File: config.mk
export PLATFORM = asap7
export DESIGN_NAME = vga_timing_gen
export DESIGN_NICKNAME = d
export VERILOG_FILES = /design/src/rtl/vga_timing_pkg.sv /design/src/rtl/vga_axis_counter.sv /design/src/rtl/vga_timing_gen.sv
export SDC_FILE = /design/constraint.sdc
export NUM_CORES = 1
export LEC_CHECK = 0
export ABC_AREA = 1
export BUFFER_PORTS_ARGS = -buffer_cell BUFx2_ASAP7_75t_R
export CAP_MARGIN = 20
export CORE_ASPECT_RATIO = 1.25
export CORE_UTILIZATION = 50
export CORNER = TC
export CTS_CLUSTER_DIAMETER = 20
export DETAILED_ROUTE_END_ITERATION = 10
export GPL_TIMING_DRIVEN = 0
export PLACE_DENSITY = 0.74
export SYNTH_ARGS = -nofsm -noshare
export SYNTH_HDL_FRONTEND = slang
export SYNTH_HIERARCHICAL = 1
export SYNTH_MINIMUM_KEEP_SIZE = 0
export SYNTH_SLANG_ARGS = --single-unit
File: constraint.sdc
# times in ps, capacitances in fF
create_clock -name CLK -period 280 [get_ports CLK]
set_clock_uncertainty 5 [all_clocks]
set_input_delay 0 -clock CLK [delete_from_list [all_inputs] [get_ports CLK]]
set_output_delay 0 -clock CLK [all_outputs]
set_load 0.5 [all_outputs]
File: src/rtl/vga_timing_pkg.sv
// Purpose : shared constants and helpers for the VGA raster timing generator.
// Latency : n/a (package only).
// Backpressure: n/a.
//
// Contents: default 640x480@60 raster geometry, the coordinate width and the
// line/frame total helpers used by the counter and top level.
package vga_timing_pkg;

  // Coordinate width; both totals must fit in this many bits (<= 4096).
  localparam int unsigned COORD_W = 12;

  // 640x480 @ 60 Hz, 800 x 525 total.
  localparam int unsigned DEF_HSIZE = 640;
  localparam int unsigned DEF_HFP   = 16;
  localparam int unsigned DEF_HSW   = 96;
  localparam int unsigned DEF_HBP   = 48;
  localparam int unsigned DEF_VSIZE = 480;
  localparam int unsigned DEF_VFP   = 10;
  localparam int unsigned DEF_VSW   = 2;
  localparam int unsigned DEF_VBP   = 33;

  function automatic int unsigned htotal(input int unsigned size, input int unsigned fp,
                                         input int unsigned sw, input int unsigned bp);
    return size + fp + sw + bp;
  endfunction

  function automatic int unsigned vtotal(input int unsigned size, input int unsigned fp,
                                         input int unsigned sw, input int unsigned bp);
    return size + fp + sw + bp;
  endfunction

endpackage

File: src/rtl/vga_axis_counter.sv
// Purpose : one raster dimension -- wrapping counter plus active/sync decode.
// Latency : count is registered; active/sync_n/wrap are combinational from it.
// Backpressure: none; en_i low holds the count.
//
// Ports: clk_i/rst_i (sync, active-high), en_i advance enable,
//        count_o current position, active_o inside visible area,
//        sync_n_o active-low sync, wrap_o count is at its last value.
module vga_axis_counter
  import vga_timing_pkg::*;
#(
  parameter int unsigned SIZE = DEF_HSIZE,
  parameter int unsigned FP   = DEF_HFP,
  parameter int unsigned SW   = DEF_HSW,
  parameter int unsigned BP   = DEF_HBP
) (
  input  logic               clk_i,
  input  logic               rst_i,
  input  logic               en_i,
  output logic [COORD_W-1:0] count_o,
  output logic               active_o,
  output logic               sync_n_o,
  output logic               wrap_o
);

  localparam int unsigned TOTAL = htotal(SIZE, FP, SW, BP);
  // One extra bit so a boundary equal to 4096 still compares correctly.
  localparam int unsigned XW = COORD_W + 1;
  localparam logic [XW-1:0] LAST     = XW'(TOTAL - 1);
  localparam logic [XW-1:0] ACT_END  = XW'(SIZE);
  localparam logic [XW-1:0] SYNC_BEG = XW'(SIZE + FP);
  localparam logic [XW-1:0] SYNC_END = XW'(SIZE + FP + SW);

  logic [COORD_W-1:0] count_q, count_d;
  logic [XW-1:0]      count_x;

  assign count_x  = {1'b0, count_q};
  assign wrap_o   = (count_x == LAST);
  assign active_o = (count_x < ACT_END);
  assign sync_n_o = !((count_x >= SYNC_BEG) && (count_x < SYNC_END));
  assign count_o  = count_q;

  always_comb begin
    count_d = count_q;
    if (en_i) begin
      count_d = wrap_o ? '0 : count_q + COORD_W'(1);
    end
  end

  always_ff @(posedge clk_i) begin
    if (rst_i) begin
      count_q <= '0;
    end else begin
      count_q <= count_d;
    end
  end

endmodule

File: src/rtl/vga_timing_gen.sv
// Purpose : VGA raster timing generator (syncs, DE, coordinates, strobes).
// Latency : 1 clock from internal counter value to every output; no comb in->out path.
// Backpressure: none; CE low freezes counters and all outputs (strobes stretch).
//
// Ports: CLK pixel clock, RESET sync active-high (beats CE), CE clock enable,
//        Hsync/Vsync active-low syncs, DE active area, hpos/vpos coordinates of
//        the pixel the other outputs describe, line_start/frame_start strobes.
module vga_timing_gen
  import vga_timing_pkg::*;
#(
  parameter int unsigned HSIZE = DEF_HSIZE,
  parameter int unsigned HFP   = DEF_HFP,
  parameter int unsigned HSW   = DEF_HSW,
  parameter int unsigned HBP   = DEF_HBP,
  parameter int unsigned VSIZE = DEF_VSIZE,
  parameter int unsigned VFP   = DEF_VFP,
  parameter int unsigned VSW   = DEF_VSW,
  parameter int unsigned VBP   = DEF_VBP
) (
  input  logic               CLK,
  input  logic               RESET,
  input  logic               CE,
  output logic               Hsync,
  output logic               Vsync,
  output logic               DE,
  output logic [COORD_W-1:0] hpos,
  output logic [COORD_W-1:0] vpos,
  output logic               line_start,
  output logic               frame_start
);

  logic [COORD_W-1:0] h_cnt, v_cnt;
  logic               h_act, h_sync_n, h_wrap;
  logic               v_act, v_sync_n, v_wrap;
  logic               v_en;

  // Vertical advances only on the clock where the line wraps.
  assign v_en = CE && h_wrap;

  vga_axis_counter #(.SIZE(HSIZE), .FP(HFP), .SW(HSW), .BP(HBP)) u_h (
    .clk_i   (CLK),
    .rst_i   (RESET),
    .en_i    (CE),
    .count_o (h_cnt),
    .active_o(h_act),
    .sync_n_o(h_sync_n),
    .wrap_o  (h_wrap)
  );

  vga_axis_counter #(.SIZE(VSIZE), .FP(VFP), .SW(VSW), .BP(VBP)) u_v (
    .clk_i   (CLK),
    .rst_i   (RESET),
    .en_i    (v_en),
    .count_o (v_cnt),
    .active_o(v_act),
    .sync_n_o(v_sync_n),
    .wrap_o  (v_wrap)
  );

  logic               hsync_q, vsync_q, de_q, ls_q, fs_q;
  logic               hsync_d, vsync_d, de_d, ls_d, fs_d;
  logic [COORD_W-1:0] hpos_q, vpos_q;

  always_comb begin
    hsync_d = h_sync_n;
    vsync_d = v_sync_n;
    de_d    = h_act && v_act;
    ls_d    = (h_cnt == '0);
    fs_d    = (h_cnt == '0) && (v_cnt == '0);
  end

  // Output stage registers the decode of the pre-edge counter value, so the
  // coordinates and every sync/strobe describe the same pixel.
  always_ff @(posedge CLK) begin
    if (RESET) begin
      hsync_q <= 1'b1;
      vsync_q <= 1'b1;
      de_q    <= 1'b0;
      hpos_q  <= '0;
      vpos_q  <= '0;
      ls_q    <= 1'b0;
      fs_q    <= 1'b0;
    end else if (CE) begin
      hsync_q <= hsync_d;
      vsync_q <= vsync_d;
      de_q    <= de_d;
      hpos_q  <= h_cnt;
      vpos_q  <= v_cnt;
      ls_q    <= ls_d;
      fs_q    <= fs_d;
    end
  end

  assign Hsync       = hsync_q;
  assign Vsync       = vsync_q;
  assign DE          = de_q;
  assign hpos        = hpos_q;
  assign vpos        = vpos_q;
  assign line_start  = ls_q;
  assign frame_start = fs_q;

  // Last pixel of the frame: both counters must land on zero together.
  a_frame_wrap: assert property (@(posedge CLK) disable iff (RESET)
    (CE && h_wrap && v_wrap) |=> (h_cnt == '0 && v_cnt == '0));

endmodule
==> out/summary.txt, run 1 <==
Power Dens Cells - 8340 nW/um^2
Worst Path Required - 321 ps
I/O pin count - 32
final worst setup slack - -9.65 ps
Min Hold Slack - 3.32 ps
Avg Inst Size Synth - 0.127 sq um
syn nets - 311
Initial Util - 51.2%
worst min path class - in2reg
Storage cell area - 15.5 sq um
Hold Vio Cnt, Final - 0
unrepaired setup endpoints after global routing - true
routed wire length on M3 - 388 microns
Worst slew margin - 80.6%
drt total wl - 703 microns
Post-DP Area - 43.7 sq um
global-route wire length before repair - 1150 microns
DRC - 0
Layout area overhead - 21.1%
Port Buf Inserts - 31
drt first-iter violations - 40
crit-path max FO - 4
Layout Nets - 379
WL M2 - 257 microns
vias in the first global route - 2,605
WL M4 - 26 microns
largest net degree at the start of global routing - 16
Clk pin slew, worst setup/hold paths - 48 ps
share of cells above drive strength 1 - 45.4%
total number of clock tree sinks - 53
Antenna Violating Nets Remaining - 0
Placement Rows - 36
post-DP HPWL - 522 microns
DIE AREA - 118 sq um
Hold Crit Depth - 4
# setup viols final - 6
Longest Clk Path Bufs - 2
Worst-Skew Late Latency - 59 ps
Ant. Diodes - 0
clock root cell - BUFx2
worst-margin pin slew - 62.2 ps
violated checks - setup timing
Peak VDD IR - 2.65 mV
CTS tree - done
CTS HTree Levels - 2
status - finished, violations left
Tmin final - 290 ps
die span in y - 11.9 microns
Worst Path Class, Setup - reg2reg
final instance area - 47.5 sq um
first-pass iteration count of the detailed router - 2
Max-Cap Viols - 0
Arr. time, crit path - 331 ps
fin. max-slew vios - 0
cell count after synthesis - 308
Tcrit/Tclk final - 103%
CTS Buf Count - 5
Pleak - 45.4 nW
R2R depth - 9
Startpoint Class - flop
Synth warnings - 34
Die Wd - 9.92 microns
Multi-input gate area - 20.5 sq um
average vias per placed instance - 5.96
via count - 2,678
total grt overflow - 0
Setup crit end kind - flop
Mapped Area - 39.2 sq um
WL per Instance - 1.57 microns
FILL cells - 408
gp weighted congestion - 0.558
Fmax - 3.45 GHz
core region area - 76.6 sq um
Global Route Usage Sum - 7.70%
Place WS - -46.2 ps
==> area by class of cell <==
cell class | count | share of cell area (%)
plain buffers | 7 | 1.20
clock buffers | 8 | 1.69
inverters | 66 | 6.69
multi-input cells | 182 | 43.1
flip-flops and latches | 53 | 32.5
well taps | 72 | 4.42
repair buffers | 61 | 10.4
==> sequential cells by signal, summed over array words and instances, names as in the netlist <==
signal	flops
frame_start	1
DE	1
Vsync	1
vpos	12
Hsync	1
u_h/count_o	12
line_start	1
hpos	12
u_v/count_o	12
==> power breakdown <==
part           total (mW)  internal (mW)  leakage [nW]  switching [mW]
clock               0.115         0.0461         0.921          0.0685
combinational      0.0501         0.0253          32.7          0.0248
sequential          0.232          0.229          11.8         0.00263
==> repair_timing <==
item | in CTS | in global routing
pin swaps | 7 | 6
hold buffers | 7 | 1
hold endpoints to repair | 14 | 1
gates resized for setup | 3 | 5
setup buffers | 18 | 4
endpoints found under the setup margin | 10 | 9
cloned | 0 | 0
==> metal layers <==
metal / vias up / GRT usage (%) / share of wire [%]
M1: 1103 / - / -
M2: 1452 / 14.7 / 37
M3: 92 / 17.7 / 55
M4: 31 / 1.89 / 3.7
M5: 0 / 2.91 / 4.3
M6: 0 / 0 / 0
M7: - / 0 / 0
==> stage by stage <==
step           cells  TNS, ps  total power [mW]  utilization [%]
2_1_floorplan    308    -92.9             0.276                -
3_3_place_gp     411     -202             0.289             57.1
3_5_place_dp     411     -237             0.290             57.1
4_1_cts          444    -12.8             0.398             61.3
5_1_grt          449    -80.2             0.407             62.0
6_report         449    -26.3             0.397             62.0
==> final timing paths <==
check	start	slack (ps)	to
setup reg to reg	u_h/count_o[3]	-10	u_v/count_o[8]
hold reg to reg	Hsync	46	Hsync
hold / removal	CE	3	u_h/count_o[1]
setup / recovery	u_h/count_o[3]	-10	u_v/count_o[8]
==> placed cells by master (no fill, tap or decap), drive strengths merged, types with 2 or more instances in the layout <==
master / instances
AOI21: 4
NOR3: 5
OA21: 52
NAND2: 23
NAND3: 5
AOI211: 2
DFFHQN: 53
OR4: 2
AO21: 8
OA211: 3
INV: 66
AND3: 12
XOR2: 4
BUF: 76
OAI21: 7
AND2: 9
NOR2: 39
==> critical path, cell delays in order, from the launching register on <==
cell	delay (ps)
DFFHQNx1	67
NOR2x1	20
AND2x4	23
AND5x2	28
AND2x4	20
NAND2x2	19
NOR2x2	25
NAND2x2	23
BUFx3	21
AND3x1	23
(Power assumes the default switching activity.)
==> run 2, diff against run 1 <==
==> constraint.sdc (replaced) <==
# times in ps, capacitances in fF
create_clock -name CLK -period 240 [get_ports CLK]
set_clock_uncertainty 5 [all_clocks]
set_input_delay 0 -clock CLK [delete_from_list [all_inputs] [get_ports CLK]]
set_output_delay 0 -clock CLK [all_outputs]
set_load 0.5 [all_outputs]
==> out/summary.txt, run 2 (same netlist as run 1, synthesis figures left out) <==
status - finished, violations left (unchanged)
violated checks - setup timing (unchanged)
Cells after DPL - 411 (unchanged)
Fmax - 3.48 GHz (was 3.45 GHz)
Longest Clk Path Bufs - 2 (unchanged)
average vias per placed instance - 6.04 (was 5.96)
fin. max-slew vios - 0 (unchanged)
Initial Util - 51.2% (unchanged)
CTS tree - done (unchanged)
worst min path class - in2reg (unchanged)
CTS Buf Count - 5 (unchanged)
crit-path max FO - 6 (was 4)
via count - 2,729 (was 2,678)
Arr. time, crit path - 330 ps (was 331 ps)
DIE AREA - 118 sq um (unchanged)
global-route wire length before repair - 1160 microns (was 1150 microns)
worst-margin pin slew - 64.3 ps (was 62.2 ps)
Peak VDD IR - 2.38 mV (was 2.65 mV)
Pleak - 45.6 nW (was 45.4 nW)
drt total wl - 708 microns (was 703 microns)
Placement Rows - 36 (unchanged)
Tcrit/Tclk final - 120% (was 103%)
final std cells w/o fill - 452 (was 449)
Antenna Violating Nets Remaining - 0 (unchanged)
Worst Path Class, Setup - reg2reg (unchanged)
Ant. Diodes - 0 (unchanged)
most frequent cells in the layout - INVx1 (58), DFFHQNx1 (53), OA21x2 (52) (unchanged)
core region area - 76.6 sq um (unchanged)
# setup viols final - 12 (was 6)
Global Route Usage Sum - 7.67% (was 7.70%)
Hold Vio Cnt, Final - 0 (unchanged)
total number of clock tree sinks - 53 (unchanged)
Power Dens Cells - 9760 nW/um^2 (was 8340 nW/um^2)
largest net degree at the start of global routing - 16 (unchanged)
Tmin final - 288 ps (was 290 ps)
Layout area overhead - 21.9% (was 21.1%)
DRC - 0 (unchanged)
Util after Layout - 62.4% (was 62.0%)
share of cells above drive strength 1 - 46.1% (was 45.4%)
Setup crit end kind - flop (unchanged)
unrepaired setup endpoints after global routing - true (unchanged)
drt first-iter violations - 28 (was 40)
total grt overflow - 0 (unchanged)
I/O pin count - 32 (unchanged)
Startpoint Class - flop (unchanged)
clock root cell - BUFx2 (unchanged)
most common cell after layout, fill and taps aside - INVx1 (unchanged)
gp weighted congestion - 0.558 (about the same)
Worst slew margin - 79.9% (was 80.6%)
first-pass iteration count of the detailed router - 3 (was 2)
Die Wd - 9.92 microns (unchanged)
Worst Path Required - 282 ps (was 321 ps)
Max-Cap Viols - 0 (unchanged)
post-DP HPWL - 521 microns (was 522 microns)
die span in y - 11.9 microns (unchanged)
Layout Nets - 382 (was 379)
WL per Instance - 1.57 microns (about the same)
CTS HTree Levels - 2 (unchanged)
vias in the first global route - 2,599 (was 2,605)
Worst-Skew Late Latency - 59 ps (about the same)
Clk pin slew, worst setup/hold paths - 47 ps (was 48 ps)
Port Buf Inserts - 31 (unchanged)
final worst setup slack - -47.7 ps (was -9.65 ps)
==> run 2: routing by layer <==
metal  wire length (microns)  global-route usage (%)  vias up
M1                         -                       -     1107
M2                       251                    15.2     1488
M3                       395                    17.3      104
M4                        32                    1.86       30
M5                        29                    2.69        0
M6                         0                       0        0
M7                         0                       0        -
==> run 2: report_power, final <==
| part | internal [mW] | total, mW | switching [mW] |
|---|---|---|---|
| Clock | 0.0539 | 0.136 | 0.0818 |
| Sequential | 0.267 | 0.270 | 0.00299 |
| Combinational | 0.0312 | 0.0608 | 0.0296 |
==> run 2: repair_timing <==
action | 4_1_cts | 5_1_grt
hold endpoints to repair | 14 | 2
resized for setup | 4 | 4
hold buffers | 6 | 2
endpoints found under the setup margin | 12 | 14
pin swaps | 7 | 12
setup buffers | 15 | 12
==> run 2: per-stage QoR <==
stage          hold slack [ps]  worst slack (ps)  TNS [ps]  instance area [sq um]  total power, mW
2_1_floorplan            -10.3             -65.9      -481                   39.4            0.322
6_report                  15.2             -47.7      -439                   47.8            0.467
4_1_cts                  0.659             -53.0      -426                   46.5            0.466
3_5_place_dp              38.7             -84.0      -663                   43.7            0.338
3_3_place_gp              38.6             -82.7      -640                   43.7            0.338
5_1_grt                   15.2             -57.9      -561                   47.8            0.478
==> run 2: worst paths after layout <==
check,start,endpoint,slack (ps),cells after the start
min,CE,u_h/count_o[1],15,5
max reg2reg,u_h/count_o[8],u_v/count_o[9],-48,9
max,u_h/count_o[8],u_v/count_o[9],-48,9
min reg2reg,Hsync,Hsync,47,1
==> run 2: layout make-up <==
| type | instances | area (sq um) |
|---|---|---|
| fillers | 423 | 28.8 |
| well taps | 72 | 2.10 |
| flip-flops and latches | 53 | 15.5 |
| inverters | 66 | 3.19 |
| repair buffers | 64 | 5.18 |
| multi-input cells | 182 | 20.5 |
| clock buffers | 8 | 0.802 |
| plain buffers | 7 | 0.569 |
==> run 2: worst max-delay path: stages (launching register included) <==
cell      delay (ps)
DFFHQNx1          71
NOR2x2            15
AND3x1            27
AND5x2            37
AND2x4            22
NAND2x2           13
NOR2x2            26
NAND2x2           16
XOR2x1            30
NOR2x2            11
==> run 3, diff against run 2 <==
--- a/config.mk
+++ b/config.mk
@@ -14,7 +14,7 @@
 export CTS_CLUSTER_DIAMETER = 20
 export DETAILED_ROUTE_END_ITERATION = 10
 export GPL_TIMING_DRIVEN = 0
-export PLACE_DENSITY = 0.74
+export PLACE_DENSITY = 0.71
 export SYNTH_ARGS = -nofsm -noshare
 export SYNTH_HDL_FRONTEND = slang
 export SYNTH_HIERARCHICAL = 1
==> constraint.sdc (replaced) <==
# times in ps, capacitances in fF
create_clock -name CLK -period 350 [get_ports CLK]
set_clock_uncertainty 5 [all_clocks]
set_input_delay 0 -clock CLK [delete_from_list [all_inputs] [get_ports CLK]]
set_output_delay 0 -clock CLK [all_outputs]
set_load 0.5 [all_outputs]
==> out/summary.txt, run 3 (same netlist as run 1, synthesis figures left out) <==
status - finished clean (was finished, violations left)
part of the power in the clock network - 28.1% (was 29.1%)
CP endpoint - u_v/count_o[9] (unchanged)
Top Family by Delay on Critical Path - simple AND/OR/NAND/NOR gates (unchanged)
most common cell after layout, fill and taps aside - INVx1 (unchanged)
Worst Path Class, Setup - reg2reg (unchanged)
Peak VDD IR - 2.02 mV (was 2.38 mV)
Arr. time, crit path - 382 ps (was 330 ps)
I/O pin count - 32 (unchanged)
# setup viols final - 0 (was 12)
Port Buf Inserts - 31 (unchanged)
global-route wire length before repair - 1090 microns (was 1160 microns)
most frequent cells in the layout - INVx1 (59), DFFHQNx1 (53), OA21x2 (52) (was INVx1 (58), DFFHQNx1 (53), OA21x2 (52))
Cells after DPL - 411 (unchanged)
Tmin final - 338 ps (was 288 ps)
crit path cell chain - NOR2x2, AND3x1, AND5x1, AND2x2, NAND2x2, NOR2x2, NAND2x2, XOR2x1, NOR2x2 (was NOR2x2, AND3x1, AND5x2, AND2x4, NAND2x2, NOR2x2, NAND2x2, XOR2x1, NOR2x2)
clock root cell - BUFx2 (unchanged)
sw frac - 25.7% (was 24.5%)
post-route setup TNS - 0 ps (was -439 ps)
Net Sw Power - 0.0801 mW (was 0.114 mW)
Power Dens Cells - 6950 nW/um^2 (was 9760 nW/um^2)
CP startpoint - u_h/count_o[9] (was u_h/count_o[8])
WL M4 - 27 microns (was 32 microns)
crit-path max FO - 6 (unchanged)
first-pass iteration count of the detailed router - 4 (was 3)
via count - 2,479 (was 2,729)
drt total wl - 658 microns (was 708 microns)
Layout area overhead - 14.4% (was 21.9%)
CTS tree - done (unchanged)
worst min path class - in2reg (unchanged)
drt first-iter violations - 17 (was 28)
slowest stage delay, CP - 79 ps (was 71 ps)
Max-Cap Viols - 0 (unchanged)
worst path bufs/invs - 0 (unchanged)
Setup crit end kind - flop (unchanged)
cell internal pwr - 0.232 mW (was 0.352 mW)
Global Route Usage Sum - 7.36% (was 7.67%)
critical path's most frequent cell - NOR2x2 (unchanged)
CTS HTree Levels - 2 (unchanged)
die span in y - 11.9 microns (unchanged)
R2R depth - 9 (unchanged)
Startpoint Class - flop (unchanged)
core region area - 76.6 sq um (unchanged)
RR Endpoint - u_v/count_o[9] (unchanged)
fin. max-slew vios - 0 (unchanged)
unrepaired setup endpoints after global routing - false (was true)
share of cells above drive strength 1 - 41.1% (was 46.1%)
Ant. Diodes - 0 (unchanged)
Worst-Skew Late Latency - 60 ps (was 59 ps)
final std cells w/o fill - 427 (was 452)
vias in the first global route - 2,421 (was 2,599)
total number of clock tree sinks - 53 (unchanged)
gp weighted congestion - 0.543 (was 0.558)
post-DP HPWL - 516 microns (was 521 microns)
Worst Path Required - 393 ps (was 282 ps)
register-to-register setup slack - 12 ps (was -48 ps)
average vias per placed instance - 5.81 (was 6.04)
WL per Instance - 1.54 microns (was 1.57 microns)
Initial Util - 51.2% (unchanged)
Post-CTS Resized - 0 (was 4)
RR Startpoint - u_h/count_o[9] (was u_h/count_o[8])
worst-margin pin slew - 64.5 ps (was 64.3 ps)
Hold Vio Cnt, Final - 0 (unchanged)
CP max stage cell - DFFHQNx1 (unchanged)
DIE AREA - 118 sq um (unchanged)
Layout Nets - 357 (was 382)
Antenna Violating Nets Remaining - 0 (unchanged)
Die Wd - 9.92 microns (unchanged)
Top Metal Used - M5 (unchanged)
Tcrit/Tclk final - 96.6% (was 120%)
WL M2 - 253 microns (was 251 microns)
routed wire length on M3 - 353 microns (was 395 microns)
Placement Rows - 36 (unchanged)
Longest Clk Path Bufs - 2 (unchanged)
Crit path depth - 9 (unchanged)
CTS Buf Count - 5 (unchanged)
largest net degree at the start of global routing - 17 (was 16)
DRC - 0 (unchanged)
Flop pwr share - 59.5% (was 57.9%)
Clk pin slew, worst setup/hold paths - 48 ps (was 47 ps)
Worst slew margin - 79.8% (was 79.9%)
combinational share of power - 12.4% (was 13.0%)
total grt overflow - 0 (unchanged)
Pleak - 39.5 nW (was 45.6 nW)
Fmax - 2.96 GHz (was 3.48 GHz)
-- run 3: cell types whose count changed in the layout (fill, tap and decap cells not counted), moves of 2 or more --
cell    change
AND2x4      -3
INVx3       +2
BUFx4f      -3
BUFx6f      -2
AND2x2      +3
BUFx3      -22
-- run 3: tightest hold or removal path, cell delays in order --
cell	delay, ps
BUFx2	13
BUFx2	15
BUFx2	28
INVx4	16
OA21x2	25
-- run 3: timing repair --
action	CTS	global route
endpoints found under the hold margin	14	0
setup buffers	0	0
endpoints found under the setup margin	0	0
hold buffers	8	0
-- run 3: worst min-delay path by stage --
stage | from | end | slack (ps) | cells past startpoint
2_1_floorplan | RESET | frame_start | -10 | 1
3_3_place_gp | RESET | frame_start | 38 | 2
3_5_place_dp | RESET | frame_start | 39 | 2
4_1_cts | CE | hpos[8] | 11 | 5
5_1_grt | CE | hpos[8] | 10 | 5
6_report | CE | hpos[8] | 12 | 5
-- run 3: through the flow --
| stage | util, % | hold WS, ps | area (sq um) | setup slack [ps] | total power, mW |
|---|---|---|---|---|---|
| global route | 58.6 | 10.4 | 44.9 | 1.41 | 0.321 |
| CTS | 58.6 | 11.0 | 44.9 | 11.1 | 0.314 |
| detailed placement | 56.9 | 38.9 | 43.6 | 14.7 | 0.232 |
| global placement | 56.9 | 37.7 | 43.6 | 18.1 | 0.232 |
| floorplan | - | -10.3 | 39.2 | 36.0 | 0.221 |
| finish | 58.6 | 11.7 | 44.9 | 11.8 | 0.312 |
-- run 3: power by group through the flow --
stage          combinational, mW  sequential (mW)  clock (mW)
5_1_grt                   0.0412            0.186      0.0934
3_3_place_gp              0.0374            0.194           0
4_1_cts                   0.0393            0.186      0.0886
6_report                  0.0387            0.186      0.0876
2_1_floorplan             0.0270            0.194           0
3_5_place_dp              0.0375            0.194           0
-- run 3: cell type report --
class	instances	area, sq um
Buffer	7	0.569
Clock buffer	6	0.569
Clock inverter	2	0.146
Fill cell	435	31.7
Inverter	66	3.15
Multi-Input combinational cell	182	20.1
Sequential cell	53	15.5
Tap cell	72	2.10
Timing Repair Buffer	39	2.84
-- run 3: metal layers --
layer  track usage, %  vias up
M7                  0        -
M6                  0        0
M5               2.36        0
M4               2.17       28
M3               16.6       76
M2               14.4     1318
M1                  -     1057
